Note: the PDK is modified. The flow below ran on ASAP7 with modified .lib files, in which the cells' delays, pin capacitances and power were randomly rescaled. The results are therefore not those of the original ASAP7. The other PDK files (.lef, .gds, wire RC) are unchanged.

**config.mk**
```make
export PLATFORM = asap7
export DESIGN_NAME = shift_sequencer
export DESIGN_NICKNAME = d
export VERILOG_FILES = /design/src/rtl/shift_sequencer.sv
export SDC_FILE = /design/constraint.sdc
export NUM_CORES = 1
export LEC_CHECK = 0
export ABC_CLOCK_PERIOD_IN_PS = 480
export BUFFER_PORTS_ARGS = -buffer_cell BUFx2_ASAP7_75t_R
export CORE_MARGIN = 0.5
export CORE_UTILIZATION = 53
export CORNER = TC
export CTS_CLUSTER_DIAMETER = 8
export DETAILED_ROUTE_END_ITERATION = 6
export PLACE_DENSITY = 0.81
export SLEW_MARGIN = 20
export SYNTH_ARGS = -nofsm -noshare
export SYNTH_HDL_FRONTEND = slang
export SYNTH_SLANG_ARGS = --single-unit
export TC_NLDM_LIB_FILES = /design/modified/asap7sc7p5t_AO_RVT_TT_nldm_211120.lib /design/modified/asap7sc7p5t_INVBUF_RVT_TT_nldm_220122.lib /design/modified/asap7sc7p5t_OA_RVT_TT_nldm_211120.lib /design/modified/asap7sc7p5t_SIMPLE_RVT_TT_nldm_211120.lib /design/modified/asap7sc7p5t_SEQ_RVT_TT_nldm_220123.lib
```
**constraint.sdc**
```tcl
# times in ps, capacitances in fF
create_clock -name clk_i -period 480 [get_ports clk_i]
set_clock_uncertainty 20 [all_clocks]
set_input_delay 0 -clock clk_i [delete_from_list [all_inputs] [get_ports clk_i]]
set_output_delay 0 -clock clk_i [all_outputs]
set_load 5 [all_outputs]
```
**src/rtl/shift_sequencer.sv**
```systemverilog
// Multi-cycle SLL/SRL/SRA sequencer: shifts a captured operand by at most
// STEP bit positions per clock, with a start/busy/done handshake.
module shift_sequencer #(
    parameter int STEP = 4
) (
    input  logic        clk_i,
    input  logic        rst_i,
    input  logic        start_i,
    input  logic        flush_i,
    input  logic [1:0]  op_i,
    input  logic [31:0] a_i,
    input  logic [4:0]  shamt_i,
    output logic [31:0] result_o,
    output logic        busy_o,
    output logic        done_o
);

    typedef enum logic [1:0] {
        IDLE  = 2'd0,
        SHIFT = 2'd1,
        DONE  = 2'd2
    } state_t;

    localparam logic [1:0] OP_SLL  = 2'b00;
    localparam logic [1:0] OP_SRA  = 2'b11;
    localparam logic [1:0] OP_PASS = 2'b10;
    localparam logic [4:0] STEP_AMT = 5'(STEP);

    state_t      state_q, state_d;
    logic [31:0] result_q, result_d;
    logic [4:0]  rem_q, rem_d;
    logic [1:0]  op_q, op_d;
    logic        sign_q, sign_d;

    logic [4:0]  step_k;
    logic [31:0] fill_mask;
    logic [31:0] shifted;

    // Never step past the remaining count, so the last step is exact.
    assign step_k    = (rem_q < STEP_AMT) ? rem_q : STEP_AMT;
    assign fill_mask = ~(32'hFFFF_FFFF >> step_k);

    always_comb begin
        shifted = result_q >> step_k;
        case (op_q)
            OP_SLL:  shifted = result_q << step_k;
            OP_SRA:  shifted = (result_q >> step_k) | (sign_q ? fill_mask : 32'h0);
            default: shifted = result_q >> step_k;
        endcase
    end

    always_comb begin
        state_d  = state_q;
        result_d = result_q;
        rem_d    = rem_q;
        op_d     = op_q;
        sign_d   = sign_q;
        case (state_q)
            IDLE, DONE: begin
                if (flush_i) begin
                    state_d = IDLE;
                end else if (start_i) begin
                    op_d     = op_i;
                    sign_d   = a_i[31];
                    result_d = a_i;
                    if (shamt_i != 5'd0 && op_i != OP_PASS) begin
                        rem_d   = shamt_i;
                        state_d = SHIFT;
                    end else begin
                        rem_d   = 5'd0;
                        state_d = DONE;
                    end
                end else begin
                    state_d = IDLE;
                end
            end
            SHIFT: begin
                if (flush_i) begin
                    // Aborted op: result keeps its partial value, no Done pulse.
                    rem_d   = 5'd0;
                    state_d = IDLE;
                end else begin
                    result_d = shifted;
                    rem_d    = rem_q - step_k;
                    state_d  = (rem_q == step_k) ? DONE : SHIFT;
                end
            end
            default: state_d = IDLE;
        endcase
    end

    always_ff @(posedge clk_i or posedge rst_i) begin
        if (rst_i) begin
            state_q  <= IDLE;
            result_q <= 32'h0;
            rem_q    <= 5'd0;
            op_q     <= 2'b00;
            sign_q   <= 1'b0;
        end else begin
            state_q  <= state_d;
            result_q <= result_d;
            rem_q    <= rem_d;
            op_q     <= op_d;
            sign_q   <= sign_d;
        end
    end

    assign result_o = result_q;
    assign busy_o   = (state_q == SHIFT);
    assign done_o   = (state_q == DONE);

endmodule

```
**asap7_excerpts/config.mk**
```make
# Some lines of asap7/config.mk
# A value set with ?= is a default, which the design's own settings replace.
export DONT_USE_CELLS          = *x1p*_ASAP7* *xp*_ASAP7*
export DONT_USE_CELLS          += SDF* ICG*
export PLACE_DENSITY ?= 0.60
export MIN_ROUTING_LAYER       ?= M2
export MIN_CLK_ROUTING_LAYER   ?= M4
export MAX_ROUTING_LAYER       ?= M7
```
**asap7_excerpts/tech.lef**
```lef
# Some lines of asap7/lef/asap7_tech_1x_201209.lef
LAYER M2
  TYPE ROUTING ;
  DIRECTION HORIZONTAL ;
  WIDTH 0.018 ;
  PITCH 0.045 0.036 ;
END M2
LAYER M3
  TYPE ROUTING ;
  DIRECTION VERTICAL ;
  PITCH 0.036 ;
  WIDTH 0.018 ;
END M3
LAYER M4
  TYPE ROUTING ;
  DIRECTION HORIZONTAL ;
  PITCH 0.048 ;
  WIDTH 0.024 ;
END M4
LAYER M5
  TYPE ROUTING ;
  DIRECTION VERTICAL ;
  PITCH 0.048 ;
  WIDTH 0.024 ;
END M5
LAYER M6
  TYPE ROUTING ;
  DIRECTION HORIZONTAL ;
  PITCH 0.064 ;
  WIDTH 0.032 ;
END M6
LAYER M7
  TYPE ROUTING ;
  DIRECTION VERTICAL ;
  PITCH 0.064 ;
  WIDTH 0.032 ;
  TYPE ROUTING ;
  DIRECTION VERTICAL ;
END M7
# Some lines of asap7/lef/asap7sc7p5t_28_R_1x_220121a.lef
SITE asap7sc7p5t
  CLASS CORE ;
  SIZE 0.054 BY 0.270 ;
END asap7sc7p5t
```
**asap7_excerpts/setRC.tcl**
```tcl
# Some lines of asap7/setRC.tcl
# Resistance in kohm and capacitance in fF, per um of wire. Final timing uses extracted values instead.
set_layer_rc -layer M2 -resistance 4.62311E-02 -capacitance 1.84542E-01
set_layer_rc -layer M3 -resistance 3.63251E-02 -capacitance 1.53955E-01
set_layer_rc -layer M4 -resistance 2.03083E-02 -capacitance 1.89434E-01
set_layer_rc -layer M5 -resistance 1.93005E-02 -capacitance 1.71593E-01
set_layer_rc -layer M6 -resistance 1.18619E-02 -capacitance 1.76146E-01
set_layer_rc -layer M7 -resistance 1.25311E-02 -capacitance 1.47030E-01
set_wire_rc -signal -resistance 3.23151E-02 -capacitance 1.73323E-01
set_wire_rc -clock -resistance 5.13971E-02 -capacitance 1.44549E-01
```
**asap7_excerpts/modified/cells.lib**
```liberty
/* modified .lib (not the original values) */
/* An excerpt, not the whole library; the values are the modified ones that the flow read. Cells:
   for some kinds of gate, the type with the most instances after synthesis. Some cells of the worst
   setup path after layout are included. Delay tables are given for some arcs of that path, cut to
   the rows and columns near its slews and loads. Where several tables fit an arc's edges, the
   slowest sets its delay; tables that set no delay on this path are left out. Further tables are
   examples, with their first few index points only. All files have the units and conditions of the
   first. Everything else is left out. */
/* /design/modified/asap7sc7p5t_AO_RVT_TT_nldm_211120.lib (modified) */
library (asap7sc7p5t_AO_RVT_TT_nldm_211120) {
  delay_model : table_lookup;
  capacitive_load_unit (1,ff);
  leakage_power_unit : "1pW";
  time_unit : "1ps";
  voltage_unit : "1V";
  input_threshold_pct_fall : 50;
  input_threshold_pct_rise : 50;
  nom_voltage : 0.7;
  output_threshold_pct_fall : 50;
  output_threshold_pct_rise : 50;
  slew_lower_threshold_pct_fall : 10;
  slew_lower_threshold_pct_rise : 10;
  slew_upper_threshold_pct_fall : 90;
  slew_upper_threshold_pct_rise : 90;
  lu_table_template (delay_template_7x7_x1) {
    variable_1 : input_net_transition;
    variable_2 : total_output_net_capacitance;
  }
  power_lut_template (power_template_7x7_x1) {
    variable_1 : input_transition_time;
    variable_2 : total_output_net_capacitance;
  }
  cell (AO21x1_ASAP7_75t_R) {
    area : 0.08748;
    leakage_power () {
      value : 76.4398;
    }
    pin (Y) {
      direction : output;
      function : "(A1 * A2) + (B)";
      timing () {
        related_pin : "A2";
        timing_sense : positive_unate;
        timing_type : combinational;
        cell_fall (delay_template_7x7_x1) {
          index_1 ("80, 160");
          index_2 ("1.44, 2.88");
          values ( \
            "33.008, 37.7136", \
            "41.3564, 46.2034" \
          );
        }
      }
      internal_power () {
        related_pin : "B";
        when : "(!A1 * !A2)";
        rise_power (power_template_7x7_x1) {
          index_1 ("5, 10");
          index_2 ("0.72, 1.44, 2.88");
          values ( \
            "0.0626646, 0.0651781, 0.0672359", \
            "0.0600854, 0.0624569, 0.0645904" \
          );
        }
      }
    }
    pin (A1) {
      direction : input;
      capacitance : 0.561585;
    }
    pin (A2) {
      direction : input;
      capacitance : 0.57572;
    }
    pin (B) {
      direction : input;
      capacitance : 0.576444;
    }
  }
}
/* /design/modified/asap7sc7p5t_INVBUF_RVT_TT_nldm_220122.lib (modified) */
library (asap7sc7p5t_INVBUF_RVT_TT_nldm_211120) {
  lu_table_template (delay_template_7x7_x1) {
    variable_1 : input_net_transition;
    variable_2 : total_output_net_capacitance;
  }
  cell (BUFx2_ASAP7_75t_R) {
    area : 0.0729;
    leakage_power () {
      value : 81.8556;
    }
    pin (Y) {
      direction : output;
      function : "A";
      timing () {
        related_pin : "A";
        timing_sense : positive_unate;
        timing_type : combinational;
        cell_rise (delay_template_7x7_x1) {
          index_1 ("20, 40, 80");
          index_2 ("1.44, 2.88");
          values ( \
            "16.2116, 18.6259", \
            "20.1692, 22.6592", \
            "25.5321, 28.0962" \
          );
        }
      }
    }
    pin (A) {
      direction : input;
      capacitance : 0.609078;
    }
  }
  cell (INVx1_ASAP7_75t_R) {
    area : 0.04374;
    leakage_power () {
      value : 56.7863;
    }
    pin (Y) {
      direction : output;
      function : "!A";
      timing () {
        related_pin : "A";
        timing_sense : negative_unate;
        timing_type : combinational;
        cell_rise (delay_template_7x7_x1) {
          index_1 ("5, 10");
          index_2 ("0.72, 1.44, 2.88");
          values ( \
            "5.31851, 7.57776, 11.9931", \
            "6.69851, 8.94424, 13.3309" \
          );
        }
      }
    }
    pin (A) {
      direction : input;
      capacitance : 0.551736;
    }
  }
}
/* /design/modified/asap7sc7p5t_OA_RVT_TT_nldm_211120.lib (modified) */
library (asap7sc7p5t_OA_RVT_TT_nldm_211120) {
  lu_table_template (delay_template_7x7_x1) {
    variable_1 : input_net_transition;
    variable_2 : total_output_net_capacitance;
  }
  cell (OA21x2_ASAP7_75t_R) {
    area : 0.10206;
    leakage_power () {
      value : 103.137;
    }
    pin (Y) {
      direction : output;
      function : "(A1 * B) + (A2 * B)";
    }
    pin (A1) {
      direction : input;
      capacitance : 0.538043;
    }
    pin (A2) {
      direction : input;
      capacitance : 0.567344;
    }
    pin (B) {
      direction : input;
      capacitance : 0.555474;
    }
  }
  cell (OAI22x1_ASAP7_75t_R) {
    area : 0.1458;
    pin (Y) {
      direction : output;
      function : "(!A1 * !A2) + (!B1 * !B2)";
      timing () {
        related_pin : "B2";
        timing_sense : negative_unate;
        timing_type : combinational;
        when : "(A1 * A2 * !B1)";
        cell_rise (delay_template_7x7_x1) {
          index_1 ("10, 20");
          index_2 ("0.72, 1.44, 2.88");
          values ( \
            "11.3145, 13.7075, 18.4237", \
            "14.0355, 16.4462, 21.1162" \
          );
        }
      }
    }
    pin (A1) {
      direction : input;
      capacitance : 1.03816;
    }
    pin (A2) {
      direction : input;
      capacitance : 1.17195;
    }
    pin (B1) {
      direction : input;
      capacitance : 0.949386;
    }
    pin (B2) {
      direction : input;
      capacitance : 1.08814;
    }
  }
}
/* /design/modified/asap7sc7p5t_SIMPLE_RVT_TT_nldm_211120.lib (modified) */
library (asap7sc7p5t_SIMPLE_RVT_TT_nldm_211120) {
  lu_table_template (delay_template_7x7_x1) {
    variable_1 : input_net_transition;
    variable_2 : total_output_net_capacitance;
  }
  power_lut_template (power_template_7x7_x1) {
    variable_1 : input_transition_time;
    variable_2 : total_output_net_capacitance;
  }
  cell (AND3x1_ASAP7_75t_R) {
    area : 0.08748;
    leakage_power () {
      value : 82.6232;
    }
    pin (Y) {
      direction : output;
      function : "(A * B * C)";
      internal_power () {
        related_pin : "C";
        rise_power (power_template_7x7_x1) {
          index_1 ("5, 10");
          index_2 ("0.72, 1.44, 2.88");
          values ( \
            "0.107688, 0.112385, 0.117434", \
            "0.104147, 0.108629, 0.113708" \
          );
        }
      }
    }
    pin (A) {
      direction : input;
      capacitance : 0.660526;
    }
    pin (B) {
      direction : input;
      capacitance : 0.619377;
    }
    pin (C) {
      direction : input;
      capacitance : 0.618565;
    }
  }
  cell (AND3x4_ASAP7_75t_R) {
    area : 0.20412;
    pin (Y) {
      direction : output;
      function : "(A * B * C)";
      timing () {
        related_pin : "A";
        timing_sense : positive_unate;
        timing_type : combinational;
        cell_rise (delay_template_7x7_x1) {
          index_1 ("20, 40, 80");
          index_2 ("46.08, 92.16, 184.32");
          values ( \
            "61.3122, 98.1288, 171.525", \
            "65.7905, 102.611, 176.013", \
            "72.1965, 109.02, 182.422" \
          );
        }
      }
    }
    pin (A) {
      direction : input;
      capacitance : 1.1143;
    }
    pin (B) {
      direction : input;
      capacitance : 1.06718;
    }
    pin (C) {
      direction : input;
      capacitance : 1.10297;
    }
  }
  cell (NAND2x1_ASAP7_75t_R) {
    area : 0.08748;
    leakage_power () {
      value : 66.6019;
    }
    pin (Y) {
      direction : output;
      function : "(!A) + (!B)";
      timing () {
        related_pin : "B";
        timing_sense : negative_unate;
        timing_type : combinational;
        cell_fall (delay_template_7x7_x1) {
          index_1 ("80, 160");
          index_2 ("2.88, 5.76, 11.52");
          values ( \
            "28.2192, 40.468, 59.0396", \
            "36.1573, 52.9295, 77.5116" \
          );
        }
      }
    }
    pin (A) {
      direction : input;
      capacitance : 0.821852;
    }
    pin (B) {
      direction : input;
      capacitance : 0.821975;
    }
  }
  cell (NOR2x1_ASAP7_75t_R) {
    area : 0.08748;
    leakage_power () {
      value : 86.9866;
    }
    pin (Y) {
      direction : output;
      function : "(!A * !B)";
      timing () {
        related_pin : "A";
        timing_sense : negative_unate;
        timing_type : combinational;
        cell_rise (delay_template_7x7_x1) {
          index_1 ("5, 10");
          index_2 ("0.72, 1.44");
          values ( \
            "5.98252, 7.79102", \
            "6.95173, 8.77451" \
          );
        }
      }
    }
    pin (A) {
      direction : input;
      capacitance : 0.851156;
    }
    pin (B) {
      direction : input;
      capacitance : 0.864603;
    }
  }
  cell (OR3x1_ASAP7_75t_R) {
    area : 0.08748;
    leakage_power () {
      value : 72.1141;
    }
    pin (Y) {
      direction : output;
      function : "(A) + (B) + (C)";
      timing () {
        related_pin : "A";
        timing_sense : positive_unate;
        timing_type : combinational;
        cell_rise (delay_template_7x7_x1) {
          index_1 ("5, 10");
          index_2 ("0.72, 1.44, 2.88");
          values ( \
            "8.7811, 10.8009, 14.6393", \
            "9.88706, 11.903, 15.7475" \
          );
        }
      }
    }
    pin (A) {
      direction : input;
      capacitance : 0.585594;
    }
    pin (B) {
      direction : input;
      capacitance : 0.547531;
    }
    pin (C) {
      direction : input;
      capacitance : 0.547815;
    }
  }
  cell (TIEHIx1_ASAP7_75t_R) {
    area : 0.04374;
    leakage_power () {
      value : 0.508563;
    }
    pin (H) {
      direction : output;
      function : "1";
    }
  }
}
/* /design/modified/asap7sc7p5t_SEQ_RVT_TT_nldm_220123.lib (modified) */
library (asap7sc7p5t_SEQ_RVT_TT_nldm_220123) {
  lu_table_template (delay_template_7x7) {
    variable_1 : input_net_transition;
    variable_2 : total_output_net_capacitance;
  }
  power_lut_template (passive_power_template_7x1) {
    variable_1 : input_transition_time;
  }
  cell (DFFASRHQNx1_ASAP7_75t_R) {
    area : 0.37908;
    leakage_power () {
      value : 352.037;
    }
    pin (QN) {
      direction : output;
      function : "IQN";
      timing () {
        related_pin : "CLK";
        timing_sense : non_unate;
        timing_type : rising_edge;
        cell_rise (delay_template_7x7) {
          index_1 ("10, 20, 40");
          index_2 ("5.76, 11.52");
          values ( \
            "48.503, 63.0702", \
            "50.5182, 65.0976", \
            "53.8651, 68.43" \
          );
        }
      }
    }
    pin (CLK) {
      direction : input;
      capacitance : 0.407351;
      internal_power () {
        when : "(!D * !RESETN * !SETN * !QN)";
        rise_power (passive_power_template_7x1) {
          index_1 ("5, 10, 20");
          values ( \
            "0.234972, 0.232415, 0.228121" \
          );
        }
      }
    }
    pin (D) {
      direction : input;
      capacitance : 0.494278;
    }
    pin (RESETN) {
      direction : input;
      capacitance : 0.651015;
    }
    pin (SETN) {
      direction : input;
      capacitance : 0.949916;
    }
    ff (IQN,IQNN) {
      clear : "!SETN";
      clocked_on : "CLK";
      next_state : "!D";
      preset : "!RESETN";
    }
  }
}
```
Results with the modified .lib:
The excerpt's cells in the synthesized netlist

Instances and area:

| library cell     | number | area of all instances (um^2) |
|---|---|---|
| AO21x1           | 60     | 5.249 |
| AND3x1           | 54     | 4.724 |
| OR3x1            | 53     | 4.636 |
| DFFASRHQNx1      | 42     | 15.921 |
| INVx1            | 41     | 1.793 |
| OA21x2           | 40     | 4.082 |
| BUFx2            | 31     | 2.260 |
| NAND2x1          | 25     | 2.187 |
| NOR2x1           | 8      | 0.700 |
| OAI22x1          | 4      | 0.583 |
| AND3x4           | 2      | 0.408 |
| TIEHIx1          | 1      | 0.044 |
| other types (27) | 202    | 23.795 |
| all cells        | 563    | 66.383 |

Cell delays on the worst setup path of the routed design

Loads are pin plus wire capacitance. Wire resistance can move a delay away from a plain table lookup.

Path kind: flip-flop to flip-flop
Launch clock arrival: 41.7 ps

Arc by arc:

| library cell | pins      | edge in and out | wire delay to the input (ps) | input transition (ps) | load capacitance (fF) | arc delay (ps) | output arrival (ps) |
|---|---|---|---|---|---|---|---|
| DFFASRHQNx1  | CLK -> QN | rise -> rise    | 0.0                          | 18.5                  | 6.85                  | 52.7           | 94.4 |
| AND3x4       | A -> Y    | rise -> rise    | 0.7                          | 44.9                  | 47.99                 | 52.9           | 147.9 |
| NAND2x1      | B -> Y    | rise -> fall    | 21.8                         | 120.4                 | 10.10                 | 62.6           | 232.4 |
| AO21x1       | A2 -> Y   | fall -> fall    | 0.4                          | 87.0                  | 1.62                  | 34.3           | 267.0 |
| OA222x2      | B2 -> Y   | fall -> fall    | 0.1                          | 15.2                  | 0.64                  | 25.3           | 292.4 |
| OA211x2      | A2 -> Y   | fall -> fall    | 0.1                          | 10.3                  | 1.29                  | 27.0           | 319.5 |
| OAI22x1      | B2 -> Y   | fall -> rise    | 0.1                          | 13.5                  | 0.84                  | 12.7           | 332.2 |
| BUFx2        | A -> Y    | rise -> rise    | 0.1                          | 30.0                  | 0.92                  | 17.3           | 349.6 |

Arrival: 349.7 ps
Required time: 494.1 ps
Slack: 144.3 ps

Results with the modified .lib:
==> metrics.md <==
| Metric | Value |
|---|---|
| Worst skew pair latency | 44 ps |
| Final antenna-violating net count | 0 |
| WL M4 | 311 um |
| Final core occ | 0.6732 |
| Max_cap viols | 0 |
| Worst path max stage delay | 63 ps |
| Die X | 12.19 um |
| 1st-pass router iterations | 4 |
| Pwr Density | 8759 nW/um^2 |
| CP Launch Type | flip-flop |
| Std cell rows | 41 |
| DPL Wire Length | 1.213 mm |
| Clock-pin slew on the worst setup and hold paths | 22 ps |
| Final hold viol count | 2 |
| Top FF cell, synth | DFFASRHQNx1 |
| Initial DRC count | 213 |
| Worst Path Class, Setup | flip-flop to flip-flop |
| Fraction of layout cells with a size suffix above 1 | 0.4659 |
| Status | finished with violations |
| Synth async-reset ratio | 1.000 |
| Total number of vias | 6934 |
| Commonest non-fill, non-tap cell in the layout | BUFx2 |
| Slew @ Worst Pin | 178.6 ps |
| Critical-path top delay cell | NAND2x1 |
| Num ports | 77 |
| Failing checks | negative hold slack |
| Seq cells post-synth | 42 |
| Max-slew violation count | 0 |
| Hold Crit Class | input port to flip-flop |
| Largest net degree at the start of global routing | 60 |
| Worst Path Required | 494 ps |
| Gr usage total | 0.1563 |
| Syn. warnings | 1 |
| Area Overhead vs Synth | 24.88% |
| Final setup TNS | 0 ps |
| Total Wirelength | 1.928 mm |
| Chip Height | 12.19 um |
| Total design power | 726.1 uW |
| Syn avg cell area | 0.1179 um^2 |
| Highest Clock Rate | 2979 MHz |
| Area leader, netlist | DFFASRHQNx1 |
| Post-synthesis sequential area ratio | 0.2398 |
| RSZ-0062 raised after global routing | false |
| Grt ovf | 0 |
| TritonCTS Buffers | 5 |
| Final period util | 0.6993 |
| WL per Instance | 2.244 um |
| Top post-synthesis cells by area | DFFASRHQNx1, AO21x1, AND3x1 |
| Worst relative slew slack | 0.4419 |
| CTS resizes | 0 |
| LEAKAGE | 47.05 nW |
| First-pass GRT wire length | 3.031 mm |
| IO buf count | 76 |
| Minimum hold slack | -0.6380 ps |
| Peak supply drop | 3.961 mV |
| Cells after Synth | 563 |
| Commonest non-fill, non-tap cells in the layout | BUFx2, AO21x1, AND3x1, OR3x1 |
| CTS sink cnt | 42 |
| CTS max path bufs | 2 |
| DRC | 0 |
| Total Nets Final | 819 |
| Critical path endpoint category | flip-flop |
| Vias in the first global route | 6404 |
| Share of the synthesized area in the top cell type | 0.2398 |
| Synth cell types | 39 |
| Area of the mapped netlist | 66.38 um^2 |
| Final setup viols | 0 |
| H-Tree Depth | 2 |
| Fin crit period | 335.7 ps |
| Critical Path AT | 350 ps |
| Root Buffer | BUFx4 |
| Routability cong. | 0.5607 |
| Post-route M2 wirelength | 582 um |
| CP Cell Sequence | AND3x4 > NAND2x1 > AO21x1 > OA222x2 > OA211x2 > OAI22x1 > BUFx2 |
| Die Area | 148.6 um^2 |
| Vias/cell | 8.072 |
| Core area | 123.1 um^2 |
| Diode count | 0 |
| CTS tree | done |
| M3 wire length | 976 um |
| Starting Density | 0.5391 |
| CP Max Fanout | 59 |
[through the flow]
stage | cells | cell area, um^2 | setup WS, ps
final | 859 | 82.90 | 144.3
after global routing | 859 | 82.90 | 137.3
after CTS | 857 | 82.61 | 155.6
after detailed placement | 719 | 72.36 | 169.7
after global placement | 717 | 72.07 | 176.2
after floorplan | 604 | 68.18 | 247.3
[synth_stat cells, types with 14 or more instances]
master and count:
AND2x2 37, AND3x1 54, AO21x1 60, AO221x1 14, AO32x1 18, BUFx2 31
DFFASRHQNx1 42, INVx1 41, NAND2x1 25, OA211x2 33, OA21x2 40, OR3x1 53
OR4x1 15
[metal layers]
| metal | part of all wire | vias to the layer above | global-route usage |
|---|---|---|---|
| M7 | 0 | - | 0 |
| M6 | 0 | 0 | 0 |
| M5 | 0.030 | 0 | 0.03536 |
| M3 | 0.51 | 765 | 0.3331 |
| M4 | 0.16 | 73 | 0.04150 |
| M2 | 0.30 | 3614 | 0.3496 |
| M1 | - | 2482 | - |
[where the power goes]
| part | switching (mW) | internal, mW |
|---|---|---|
| Sequential | 0.0443 | 0.124 |
| Clock | 0.0361 | 0.0157 |
| Combinational | 0.310 | 0.196 |
[final timing paths]
check / start / slack, ps / cells past startpoint / endpoint
setup reg to reg: rem_q[2] / 144 / 7 / result_o[2]
max in group asynchronous: rst_i / 411 / 6 / result_o[21]
setup / recovery: rem_q[2] / 144 / 7 / result_o[2]
hold reg to reg: result_o[18] / 35 / 2 / result_o[18]
min in group asynchronous: rst_i / 0.09 / 6 / result_o[26]
hold / removal: a_i[30] / -0.6 / 5 / result_o[30]
[flip-flops by register name, summed over array words and instances (netlist names)]
name and cells:
op_q 2, result_o 32, sign_q 1, state_q 2
rem_q 5
[cell families (layout without fill, tap and decap cells)]
logic type             count (synthesis)  in the layout  share of synthesized area
AO/OA/AOI/OAI                        216            216                     0.3692
flip-flops                            42             42                     0.2398
buffers and inverters                 89            262                    0.09181
other                                  1             42                  0.0006589
AND/OR/NAND/NOR                      215            215                     0.2985
[cell type report]
| type | count | area (um^2) |
|---|---|---|
| fill | 637 | 40.24 |
| tie | 42 | 1.837 |
| sequential | 42 | 15.92 |
| clock inverter | 2 | 0.1458 |
| tap | 82 | 2.391 |
| inverter | 41 | 1.793 |
| multi-input combinational | 431 | 44.32 |
| timing repair buffer | 213 | 15.86 |
| clock buffer | 6 | 0.6269 |
[critical path, delay by kind of cell, from the launching register on]
kind | cells | cell delay [ps]
AND/OR/NAND/NOR | 2 | 116
buffers and inverters | 1 | 17
flip-flops | 1 | 53
AO/OA/AOI/OAI | 4 | 99
[timing repair]
item / CTS / global route
endpoints found under the hold margin: 59 / 0
setup buffers: 0 / 0
hold buffers: 130 / 0
Power figures use the tool's default switching activity.
